[config.mk]
export PLATFORM = asap7
export DESIGN_NAME = risc_fetch_unit
export DESIGN_NICKNAME = d
export VERILOG_FILES = /design/src/rtl/risc_fetch_unit.sv
export SDC_FILE = /design/constraint.sdc
export NUM_CORES = 1
export LEC_CHECK = 0
export ABC_AREA = 0
export BUFFER_PORTS_ARGS = -buffer_cell BUFx2_ASAP7_75t_R
export CAP_MARGIN = 15
export CORE_AREA = 1 1 22.3 22.5
export CORNER = WC
export DETAILED_ROUTE_END_ITERATION = 8
export DIE_AREA = 0 0 23.3 23.5
export GPL_TIMING_DRIVEN = 0
export SLEW_MARGIN = 10
export SYNTH_ARGS = -nofsm -noshare
export SYNTH_HDL_FRONTEND = slang
export SYNTH_SLANG_ARGS = --single-unit
[constraint.sdc]
# times in ps, capacitances in fF
create_clock -name clk -period 510 [get_ports clk]
set_input_delay 51 -clock clk [delete_from_list [all_inputs] [get_ports clk]]
set_output_delay 51 -clock clk [all_outputs]
set_load 5 [all_outputs]
[src/rtl/risc_fetch_unit.sv]
// Instruction fetch stage: PC, imem req/ack handshake, stall, branch redirect and flush.
// Optional FETCH_TIMEOUT_EN adds a sticky fetch_err after TIMEOUT_CYCLES ack-less wait cycles.
module risc_fetch_unit #(
    parameter logic [31:0] RESET_PC       = 32'h0000_0000,
    parameter logic [31:0] NOP_INSTR      = 32'h0000_0013,
    parameter int          TIMEOUT_CYCLES = 255
) (
    input  logic        clk,
    input  logic        rst,
    input  logic        en,
    input  logic        stall,
    input  logic        branch_valid,
    input  logic [31:0] branch_target,
    output logic        imem_req,
    output logic [31:0] imem_addr,
    input  logic        imem_ack,
    input  logic [31:0] imem_rdata,
    output logic [31:0] instr_out,
    output logic        instr_valid,
    output logic [31:0] pc_out,
    output logic [31:0] fetch_count,
    output logic        fetch_err
);

    typedef enum logic [1:0] {IDLE, FETCH, HOLD} state_t;

    state_t      state, state_next;
    logic [31:0] pc, pc_next;
    logic [31:0] instr, instr_next;
    logic        valid, valid_next;
    logic [31:0] count, count_next;
    logic        pending, pending_next;
    logic [31:0] target_q, target_next;
    logic        waiting, waiting_next;
    logic [31:0] aligned;

`ifdef FETCH_TIMEOUT_EN
    localparam int          TW      = $clog2(TIMEOUT_CYCLES + 1);
    localparam logic [TW-1:0] TO_LAST = TW'(TIMEOUT_CYCLES - 1);
    logic [TW-1:0] wait_cnt, wait_cnt_next;
    logic          err, err_next;
    assign fetch_err = err;
`else
    assign fetch_err = 1'b0;
`endif

    assign aligned     = branch_target & ~32'h3;
    assign imem_req    = (state == FETCH);
    assign imem_addr   = pc;
    assign pc_out      = pc;
    assign instr_out   = instr;
    assign instr_valid = valid;
    assign fetch_count = count;

    always_comb begin
        state_next   = state;
        pc_next      = pc;
        instr_next   = instr;
        valid_next   = 1'b0;
        count_next   = count;
        pending_next = pending;
        target_next  = target_q;
        waiting_next = 1'b0;
`ifdef FETCH_TIMEOUT_EN
        wait_cnt_next = '0;
        err_next      = err;
`endif
        case (state)
            IDLE: begin
                if (branch_valid) begin
                    pc_next    = aligned;
                    instr_next = NOP_INSTR;
                end else if (en && !stall) begin
                    state_next = FETCH;
                end
            end
            HOLD: begin
                if (branch_valid) begin
                    pc_next    = aligned;
                    instr_next = NOP_INSTR;
                    if (!stall && en) state_next = FETCH;
                end else if (!stall) begin
                    state_next = en ? FETCH : IDLE;
                end
            end
            FETCH: begin
                if (imem_ack) begin
                    // A live or remembered redirect turns this response into a flush.
                    if (branch_valid || pending) begin
                        pc_next      = branch_valid ? aligned : target_q;
                        instr_next   = NOP_INSTR;
                        pending_next = 1'b0;
                    end else begin
                        instr_next = imem_rdata;
                        valid_next = 1'b1;
                        pc_next    = pc + 32'd4;
                        count_next = count + 32'd1;
                    end
                    state_next = stall ? HOLD : (en ? FETCH : IDLE);
                end else begin
                    if (branch_valid) begin
                        if (waiting) begin
                            pending_next = 1'b1;
                            target_next  = aligned;
                        end else begin
                            pc_next    = aligned;
                            instr_next = NOP_INSTR;
                        end
                    end
                    // A first-cycle redirect restarts the request at the new address.
                    waiting_next = waiting || !branch_valid;
`ifdef FETCH_TIMEOUT_EN
                    if (wait_cnt == TO_LAST) begin
                        err_next     = 1'b1;
                        state_next   = IDLE;
                        waiting_next = 1'b0;
                    end else begin
                        wait_cnt_next = wait_cnt + 1'b1;
                    end
`endif
                end
            end
            default: state_next = IDLE;
        endcase
    end

    always_ff @(posedge clk) begin
        if (rst) begin
            state    <= IDLE;
            pc       <= RESET_PC;
            instr    <= NOP_INSTR;
            valid    <= 1'b0;
            count    <= 32'd0;
            pending  <= 1'b0;
            target_q <= 32'd0;
            waiting  <= 1'b0;
`ifdef FETCH_TIMEOUT_EN
            wait_cnt <= '0;
            err      <= 1'b0;
`endif
        end else begin
            state    <= state_next;
            pc       <= pc_next;
            instr    <= instr_next;
            valid    <= valid_next;
            count    <= count_next;
            pending  <= pending_next;
            target_q <= target_next;
            waiting  <= waiting_next;
`ifdef FETCH_TIMEOUT_EN
            wait_cnt <= wait_cnt_next;
            err      <= err_next;
`endif
        end
    end

endmodule

==> summary.md, run 1 <==
| Metric | Value |
|---|---|
| Starting DRT DRC Count | `250` |
| Critical-path maximum fanout | `6` |
| H-tree depth | `4` |
| Warnings, synthesis | `1` |
| Clock skew | `25.45 ps` |
| Design area | `about 140 um^2` |
| Layout cell share with drive strength beyond 1 | `0.5285` |
| Worst Path Required | `slightly above 600 ps` |
| RSZ-0062 raised after global routing | `true` |
| LEAKAGE | `between 2000 and 2500 nW` |
| Final Slew Violations | `0` |
| Crit share post-route | `0.9942` |
| First-pass GRT wire length | `5.003 mm` |
| Antenna fix cells | `0` |
| Fmax | `1.972 GHz` |
| Top cells by area, synth | `DFFHQNx1, BUFx2, OA21x2, OA211x2, INVx1` |
| Final hold violations | `0` |
| Ordered cell list for the critical path | `BUFx6f > OR5x1 > BUFx6f > OR4x1 > BUFx6f > OR3x1 > AO221x1 > OA211x2 > BUFx6f` |
| DP Area | `between 100 and 150 um^2` |
| Most common cell after layout, fill and taps aside | `BUFx2` |
| Die ar. | `547.6 um^2` |
| DP HPWL | `2.664 mm` |
| Reg-to-reg startpoint | `imem_addr[3]` |
| Final setup margin | `2.960 ps` |
| Post-synth top area share | `0.3362` |
| Root Buffer | `BUFx8` |
| Port bufs | `191` |
| Hold Crit Start | `branch_target[24]` |
| Core area | `452.7 um^2` |
| Measured slew at the worst slew-check pin | `137.1 ps` |
| WL per Instance | `2.472 um` |
| Synthesized area per cell | `0.1187 um^2` |
| R2r endpoint | `imem_addr[23]` |
| Area grow syn2layout | `27.38%` |
| Slew HR | `0.5716` |
| Clock transition at path regs | `roughly 20 ps` |
| Number of remaining DRC errors | `0` |
| Mapped Area | `roughly 110 um^2` |
| Reg-to-reg slack, setup | `around 3.0 ps` |
| Post-synth top area cell | `DFFHQNx1` |
| Final non-filler cell total | `1,384` |
| Primary FF master, synth | `DFFHQNx1` |
| Crit end category | `flop` |
| Crit path DAT | `slightly above 600 ps` |
| Via count | `a little under 10,000` |
| Power per cell area | `between 4000 and 5000 mW/mm^2` |
| Vias/cell | `6.987` |
| Hold slack | `3.288 ps` |
| Total grt overflow | `0` |
| Crit-path slowest cell | `DFFHQNx1` |
| Clock sink count | `129` |
| Worst VDD drop | `0.003032 V` |
| Worst Hold Endpoint | `imem_addr[24]` |
| Ys async rst share | `0` |
| Crit-path max cell delay | `79 ps` |
| Antenna-violating nets left | `0` |
| Crit path time final | `507.0 ps` |
| Largest net degree at the start of global routing | `17` |
| Worst Setup Start Kind | `flop` |
| Status | `finished clean` |
| Die height | `23.50 um` |
| Hold path depth | `4` |
| Pre-CTS WS | `-21.77 ps` |
| Synth Register Bits | `129` |
| Latest clock arrival within the worst-skew pair | `129 ps` |
| Die width | `23.30 um` |
| Register area share after synthesis | `0.3362` |
| R2r worst-path depth | `9` |
| Fill count | `2,100` |
| Fin nets | `1,283` |
| Hold WC Path Type | `in2reg` |
| CTS tree | `done` |
| Site Rows | `79` |
| Final Setup Violations | `0` |
| All-Layer GR Usage | `0.07472` |
| Critical path class | `reg2reg` |
| Initial Util | `0.2472` |
| Dpl cells | `1,296` |
| Drt pass-1 iters | `4` |
| Distinct cells, synth | `34` |
| Total CTS buffers | `17` |
| Syn Inst Count | `943` |
| Most used cell along the critical path | `BUFx6f` |
| Post-layout utilization of the core | `0.3149` |
| CTS Buffer Depth | `2` |
| Pwr Total | `0.7062 mW` |
| Max-cap violation count | `0` |
| Commonest non-fill, non-tap cells in the layout | `BUFx2, DFFHQNx1, INVx1` |
| Number of global-route vias before repair | `approximately 9,000` |
| Gpl congestion | `0.5882` |
| Final WL | `roughly 3.4 mm` |
| Total negative setup slack | `0 ps` |
| I/O Pins | `about 200` |
-- worst max-delay path, delay by kind of cell, from the launching register on --
kind | cells | cell delay, ps
compound gates | 2 | 107
buf+inv | 4 | 125
flops | 1 | 79
simple gates | 3 | 178
-- where the power goes --
part           internal [mW]  leakage [nW]  switching [mW]
logic                 0.0395          1530          0.0546
clock network          0.236           166           0.126
registers              0.242           336         0.00554
-- sequential cells by signal (all words and copies together), names as in the netlist --
name,cells
fetch_count,32
instr_out,32
imem_addr,30
target_q,30
state,2
instr_valid,1
pending,1
waiting,1
-- worst max-delay path by stage --
stage / endpoint / slack [ps] / from / cells past startpoint
CTS: fetch_count[29] / 2 / fetch_count[2] / 6
finish: imem_addr[23] / 3 / imem_addr[3] / 9
floorplan: imem_addr[23] / 3 / imem_addr[4] / 8
global placement: imem_addr[23] / -23 / imem_addr[4] / 8
global route: instr_out[18] / -2 / state[0] / 6
detailed placement: imem_addr[23] / -22 / imem_addr[4] / 8
-- cells by family after synthesis --
| family | after synthesis | synth area share |
|---|---|---|
| compound gates | 234 | 0.2498 |
| xor+xnor | 12 | 0.01720 |
| buf+inv | 267 | 0.1450 |
| flops | 129 | 0.3362 |
| other cells | 1 | 0.0003909 |
| simple gates | 300 | 0.2515 |
-- synthesized netlist by cell type (5+ instances only) --
cell and n:
AND2x2 54, AND3x1 49, AND4x1 15, AND5x1 8, AO21x1 30, AO221x1 11
AO32x1 5, AOI21x1 12, BUFx2 138, DFFHQNx1 129, INVx1 123, NAND2x1 51
NOR2x1 12, NOR3x1 8, OA211x2 58, OA21x2 67, OA22x2 5, OA31x2 12
OAI21x1 22, OR2x2 13, OR3x1 48, OR4x1 25, OR5x1 17, XNOR2x2 12
-- cell type report --
type	count	area (um^2)	share of cell area
Tap cell	158	4.607	0.03232
Inverter	123	5.395	0.03785
Clock buffer	21	6.736	0.04726
Sequential cell	129	37.62	0.2639
Buffer	143	10.80	0.07580
Multi-Input combinational cell	546	58.01	0.4070
Clock inverter	11	1.064	0.007467
Timing Repair Buffer	248	18.08	0.1268
Tie cell	5	0.2187	0.001534
-- timing repair --
item | in CTS | in global routing
setup buffers | 8 | 8
hold buffers | 37 | 4
gates resized for setup | 2 | 4
hold endpoints to repair | 35 | 4
endpoints found under the setup margin | 14 | 17
pin swaps | 4 | 3
-- per-layer routing --
layer  global-route usage  wire, um
M2                 0.1565      1265
M6                      0         0
M5                0.03397       208
M4                0.02646       301
M3                 0.1492      1645
M7                      0         0
No activity file was read; power rests on OpenSTA's default activity.
==> inputs of run 2 (changes only) <==
- REMOVE_ABC_BUFFERS: unset -> 1
==> run 2 against run 1 <==
- critical path depth fell by 3
- wire length is 11% lower
- hold slack improved by 3.4 ps
- sequential share of layout area grew 1.0 points
- setup slack better by 7.4 ps
- power decreased by 4.2%
- maximum frequency rose by 1.5%
- cell count is 6.9% lower
==> summary.md, run 2 (synthesized netlist as in run 1, its figures left out) <==
| Metric | Value |
|---|---|
| Status | `finished clean` |
| Die height | `23.50 um (unchanged)` |
| Antenna-violating nets left | `0 (unchanged)` |
| Total grt overflow | `0 (unchanged)` |
| Clock skew | `8.980 ps (-16.47 ps)` |
| Seq. cell area | `37.67 um^2 (+0.15%)` |
| Power per cell area | `4925 mW/mm^2 (-0.60%)` |
| Critical-path maximum fanout | `9 (+3)` |
| Worst VDD drop | `0.002540 V (-16%)` |
| Critical path class | `reg2reg` |
| Die ar. | `547.6 um^2 (unchanged)` |
| Gpl congestion | `0.5356 (-8.9%)` |
| Final Slew Violations | `0 (unchanged)` |
| Clock transition at path regs | `18 ps (about the same)` |
| Via count | `9,038 (-6.5%)` |
| Area grow syn2layout | `22.81%` |
| Fin nets | `1,188 (-7.4%)` |
| Slew HR | `0.2703 (-0.3013)` |
| Site Rows | `79 (unchanged)` |
| Vias/cell | `7.012 (+0.35%)` |
| Crit share post-route | `0.9796 (-0.01456)` |
| Pre-CTS WS | `-153.8 ps (-132.1 ps)` |
| Crit path time final | `499.6 ps (-7.426 ps)` |
| I/O Pins | `201 (unchanged)` |
| Starting DRT DRC Count | `180 (-28%)` |
| H-tree depth | `4 (unchanged)` |
| Antenna fix cells | `0 (unchanged)` |
| Final setup margin | `10.39 ps (+7.426 ps)` |
| Root Buffer | `BUFx8` |
| Clock sink count | `129 (unchanged)` |
| Hold slack | `6.664 ps (+3.376 ps)` |
| Most common cell after layout, fill and taps aside | `BUFx2` |
| Fill count | `2,018 (-3.9%)` |
| WL per Instance | `2.371 um (-4.1%)` |
| DP HPWL | `2.198 mm (-17%)` |
| Port bufs | `193 (+1.0%)` |
| RSZ-0062 raised after global routing | `false` |
| Die width | `23.30 um (unchanged)` |
| Latest clock arrival within the worst-skew pair | `117 ps (-11 ps)` |
| Final hold violations | `0 (unchanged)` |
| CTS tree | `done` |
| Core area | `452.7 um^2 (unchanged)` |
| Worst Setup Start Kind | `flop` |
| Max-cap violation count | `0 (unchanged)` |
| Largest net degree at the start of global routing | `44 (+27)` |
| Hold WC Path Type | `in2reg` |
| CTS Buffer Depth | `2 (unchanged)` |
| Worst Path Required | `614 ps (-5 ps)` |
| Crit end category | `flop` |
| Drt pass-1 iters | `3 (-1)` |
| Final Setup Violations | `0 (unchanged)` |
| Pwr Total | `0.6768 mW (-4.2%)` |
| LEAKAGE | `1921 nW (-5.4%)` |
| Initial Util | `0.2472 (unchanged)` |
| Measured slew at the worst slew-check pin | `233.5 ps (+96.41 ps)` |
| Number of remaining DRC errors | `0 (unchanged)` |
| Layout cell share with drive strength beyond 1 | `0.5022 (-0.02634)` |
| Crit path DAT | `604 ps (-12 ps)` |
| Multi-input gate area | `58.41 um^2 (+0.68%)` |
| Final WL | `3.056 mm (-11%)` |
| All-Layer GR Usage | `0.06747 (-0.007243)` |
| Commonest non-fill, non-tap cells in the layout | `BUFx2, DFFHQNx1, INVx1` |
| Fmax | `2.002 GHz (+1.5%)` |
| Total negative setup slack | `0 ps (unchanged)` |
| First-pass GRT wire length | `4.618 mm (-7.7%)` |
| Total CTS buffers | `17 (unchanged)` |
| Number of global-route vias before repair | `8,509 (-2.7%)` |
## run 2: cell types whose count changed in the layout (fill, tap and decap cells not counted), moves of 4 or more
cell	previous run	this run
BUFx2	383	270
BUFx6f	4	12
BUFx4f	2	8
BUFx10	0	5
DFFHQNx1	129	125
DFFHQNx2	0	4
INVx1	122	118
## run 2: report_power, final
group	internal [mW]	total (mW)	switching (mW)
combinational	0.0366	0.0866	0.0485
sequential	0.243	0.251	0.00745
clock	0.220	0.340	0.119
total	0.500	0.677	0.175
## run 2: what timing repair did
item	in CTS	in global routing
setup buffers	8	8
hold endpoints to repair	67	0
hold buffers	62	0
resized for setup	16	2
endpoints found under the setup margin	123	28
cloned	1	0
pin swaps	4	0
## run 2: metal layers
metal / track usage / routed length, um / up-vias
M1: - / - / 3541
M2: 0.1556 / 1273 / 4888
M3: 0.1261 / 1394 / 500
M4: 0.02739 / 286 / 109
M5: 0.02282 / 101 / 0
M6: 0 / 0 / 0
M7: 0 / 0 / -
## run 2: critical path: stages (launching register included)
cell and delay (ps):
DFFHQNx2 119, OR5x2 101, OR4x2 85, BUFx6f 41, OR3x1 50, OA211x2 52, OA31x2 37
## run 2: path summary, 6_finish.rpt
| check | startpoint | to | cells past startpoint | slack, ps |
|---|---|---|---|---|
| max | imem_addr[3] | imem_addr[31] | 6 | 10 |
| min | imem_rdata[1] | instr_out[1] | 3 | 7 |
| max reg2reg | imem_addr[3] | imem_addr[31] | 6 | 10 |
| min reg2reg | imem_addr[20] | imem_addr[20] | 1 | 104 |
## run 2: stage by stage
step | area [um^2] | instances | util
floorplan | 101.2 | 803 | -
global placement | 119.9 | 1154 | 0.2649
detailed placement | 123.8 | 1178 | 0.2735
CTS | 136.7 | 1281 | 0.3019
global route | 137.4 | 1289 | 0.3036
finish | 137.4 | 1289 | 0.3036
## run 2: cell type report
cell class                 count  share of cell area
tap                          158             0.03352
inverter                     123             0.04021
tie                            5            0.001591
clock buffer                  23             0.04732
timing repair buffer         295              0.1723
multi-input combinational    547              0.4250
clock inverter                 9            0.005941
sequential                   129              0.2741
==> inputs of run 3 (changes only) <==
- CORE_AREA: 1 1 22.3 22.5 -> 1 1 26.4 19.1
- DIE_AREA: 0 0 23.3 23.5 -> 0 0 27.4 20.1
==> run 3 against run 2 <==
- via count increased by 2.4%
- maximum frequency about the same
- hold slack improved by 2.3 ps
- non-clock buffer count decreased by 1
- setup slack about the same
- clock power increased by 11%
- global-route usage increased by 0.11 points
- sequential power about the same
- critical endpoint is now fetch_count[30]
- largest power group unchanged
- highest routed layer unchanged
==> summary.md, run 3 (synthesized netlist as in run 1, its figures left out) <==
| Metric | Value |
|---|---|
| R2r worst-path depth | `6 (unchanged)` |
| Number of remaining DRC errors | `0 (unchanged)` |
| Final non-filler cell total | `1,295 (+0.47%)` |
| Max-cap violation count | `0 (unchanged)` |
| Clock transition at path regs | `19 ps (about the same)` |
| Wire length on M2 | `1.359 mm (+6.8%)` |
| Most common cell after layout, fill and taps aside | `BUFx2` |
| Hold slack | `9.000 ps (+2.336 ps)` |
| Hold path depth | `3 (unchanged)` |
| Initial Util | `0.2479 (+0.0007428)` |
| Worst Setup Start Kind | `flop` |
| Total grt overflow | `0 (unchanged)` |
| Port bufs | `193 (unchanged)` |
| I/O Pins | `201 (unchanged)` |
| Pwr Total | `0.7149 mW (+5.6%)` |
| Crit share post-route | `0.9797 (about the same)` |
| All-Layer GR Usage | `0.06854 (+0.001071)` |
| CTS Buffer Depth | `2 (unchanged)` |
| Worst Hold Endpoint | `instr_out[4]` |
| Measured slew at the worst slew-check pin | `231.9 ps (-1.578 ps)` |
| Crit path time final | `499.6 ps (+0.02030 ps)` |
| Via count | `9,255 (+2.4%)` |
| Fill count | `2,103 (+4.2%)` |
| Slew HR | `0.2752 (+0.004932)` |
| DP Area | `124.5 um^2 (+0.57%)` |
| Final Slew Violations | `0 (unchanged)` |
| Design area | `138.8 um^2 (+0.97%)` |
| WL M4 | `317 um (+11%)` |
| Seq. cell area | `37.69 um^2 (about the same)` |
| Vias/cell | `7.147 (+1.9%)` |
| Status | `finished clean` |
| Final WL | `3.174 mm (+3.9%)` |
| Net Switching | `0.1789 mW (+2.2%)` |
| Die width | `27.40 um (+18%)` |
| Worst VDD drop | `0.002714 V (+6.8%)` |
| Dpl cells | `1,187 (+0.76%)` |
| Clock skew | `9.429 ps (+0.4488 ps)` |
| Layout cell share with drive strength beyond 1 | `0.5022 (about the same)` |
| Power per cell area | `5152 mW/mm^2 (+4.6%)` |
| Multi-input gate area | `58.28 um^2 (-0.22%)` |
| Fmax | `2.001 GHz (about the same)` |
| Crit path DAT | `592 ps (-12 ps)` |
| Die height | `20.10 um (-14%)` |
| CTS tree | `done` |
| Total negative setup slack | `0 ps (unchanged)` |
| Reg-to-reg slack, setup | `10 ps (about the same)` |
| Worst Path Required | `602 ps (-12 ps)` |
| Antenna fix cells | `0 (unchanged)` |
| Final hold violations | `0 (unchanged)` |
| RSZ-0062 raised after global routing | `false` |
| Hold WC Path Type | `in2reg` |
| Critical-path maximum fanout | `10 (+1)` |
| Starting DRT DRC Count | `249 (+38%)` |
| Final Setup Violations | `0 (unchanged)` |
| Latest clock arrival within the worst-skew pair | `116 ps (about the same)` |
| Antenna-violating nets left | `0 (unchanged)` |
| Combinational Power Share | `0.122 (-0.006)` |
| Die ar. | `550.7 um^2 (+0.58%)` |
| Final setup margin | `10.37 ps (-0.02030 ps)` |
| Fin nets | `1,186 (-0.17%)` |
| H-tree depth | `4 (unchanged)` |
| Gpl congestion | `0.5613 (+4.8%)` |
| Root Buffer | `BUFx8` |
| WL per Instance | `2.451 um (+3.4%)` |
| Reg-to-reg startpoint | `state[0]` |
| DP HPWL | `2.304 mm (+4.8%)` |
| LEAKAGE | `1958 nW (+1.9%)` |
| Site Rows | `66 (-16%)` |
| Clock sink count | `129 (unchanged)` |
| P_int | `0.5340 mW (+6.8%)` |
| Switch share | `0.2503 (-0.008399)` |
| Largest net degree at the start of global routing | `40 (-9.1%)` |
| Area grow syn2layout | `24.00%` |
| First-pass GRT wire length | `4.738 mm (+2.6%)` |
| Pre-CTS WS | `-143.2 ps (+10.65 ps)` |
| Post-layout utilization of the core | `0.3075 (+0.003852)` |
| Hold Crit Start | `imem_rdata[4]` |
| M3 routed WL | `1.400 mm (+0.43%)` |
| Drt pass-1 iters | `4 (+1)` |
| Core area | `451.3 um^2 (-0.30%)` |
| Critical path class | `reg2reg` |
| Clk pwr share | `0.527 (+0.025)` |
| Commonest non-fill, non-tap cells in the layout | `BUFx2, DFFHQNx1, INVx1` |
| Reg power frac | `0.351 (-0.019)` |
| Crit end category | `flop` |
| R2r endpoint | `fetch_count[30]` |
| Number of global-route vias before repair | `8,543 (+0.40%)` |
| Total CTS buffers | `17 (unchanged)` |
==> run 3: changes by cell type in the layout (fill, tap and decap cells not counted), sizes merged <==
cell and delta:
INV -3, OR5 -1, BUF +2
==> run 3: repair_timing <==
item	4_1_cts	5_1_grt
hold buffers	60	1
pin swaps	5	2
endpoints found under the hold margin	65	1
endpoints found under the setup margin	122	24
resized for setup	16	2
setup buffers	9	6
==> run 3: power groups by stage <==
stage,sequential [mW],combinational (mW),clock (mW)
global route,0.251,0.0913,0.391
global placement,0.257,0.0772,0
finish,0.251,0.0873,0.377
CTS,0.251,0.0876,0.382
detailed placement,0.257,0.0803,0
floorplan,0.256,0.0495,0
==> run 3: layout make-up <==
type,instances,share of cell area
Clock buffer,26,0.05464
Clock inverter,6,0.004098
Inverter,123,0.03982
Multi-Input combinational cell,546,0.4200
Sequential cell,129,0.2716
Tap cell,166,0.03488
Tie cell,5,0.001576
Timing Repair Buffer,294,0.1734
==> run 3: metal layers <==
layer  vias to the layer above  global-route usage  part of all wire
M2                        4977              0.1669              0.43
M5                           0             0.01619             0.030
M7                           -                   0                 0
M1                        3533                   -                 -
M6                           0                   0                 0
M4                         121             0.02752              0.10
M3                         624              0.1247              0.44
==> run 3: how the worst max path moves through the flow <==
stage,startpoint,endpoint,slack (ps),cells past startpoint
after global placement,rst,imem_addr[29],-531,5
final,state[0],fetch_count[30],10,6
after global routing,state[0],fetch_count[4],2,6
after CTS,state[0],imem_addr[6],0.4,7
after detailed placement,branch_valid,fetch_count[30],-143,7
after floorplan,state[1],target_q[10],-168,3
==> run 3: critical path: stages (launching register included) <==
cell and delay, ps:
DFFHQNx2 117, INVx3 45, AND4x2 86, BUFx6f 43, AND5x2 77, AND5x1 69, OA21x2 33
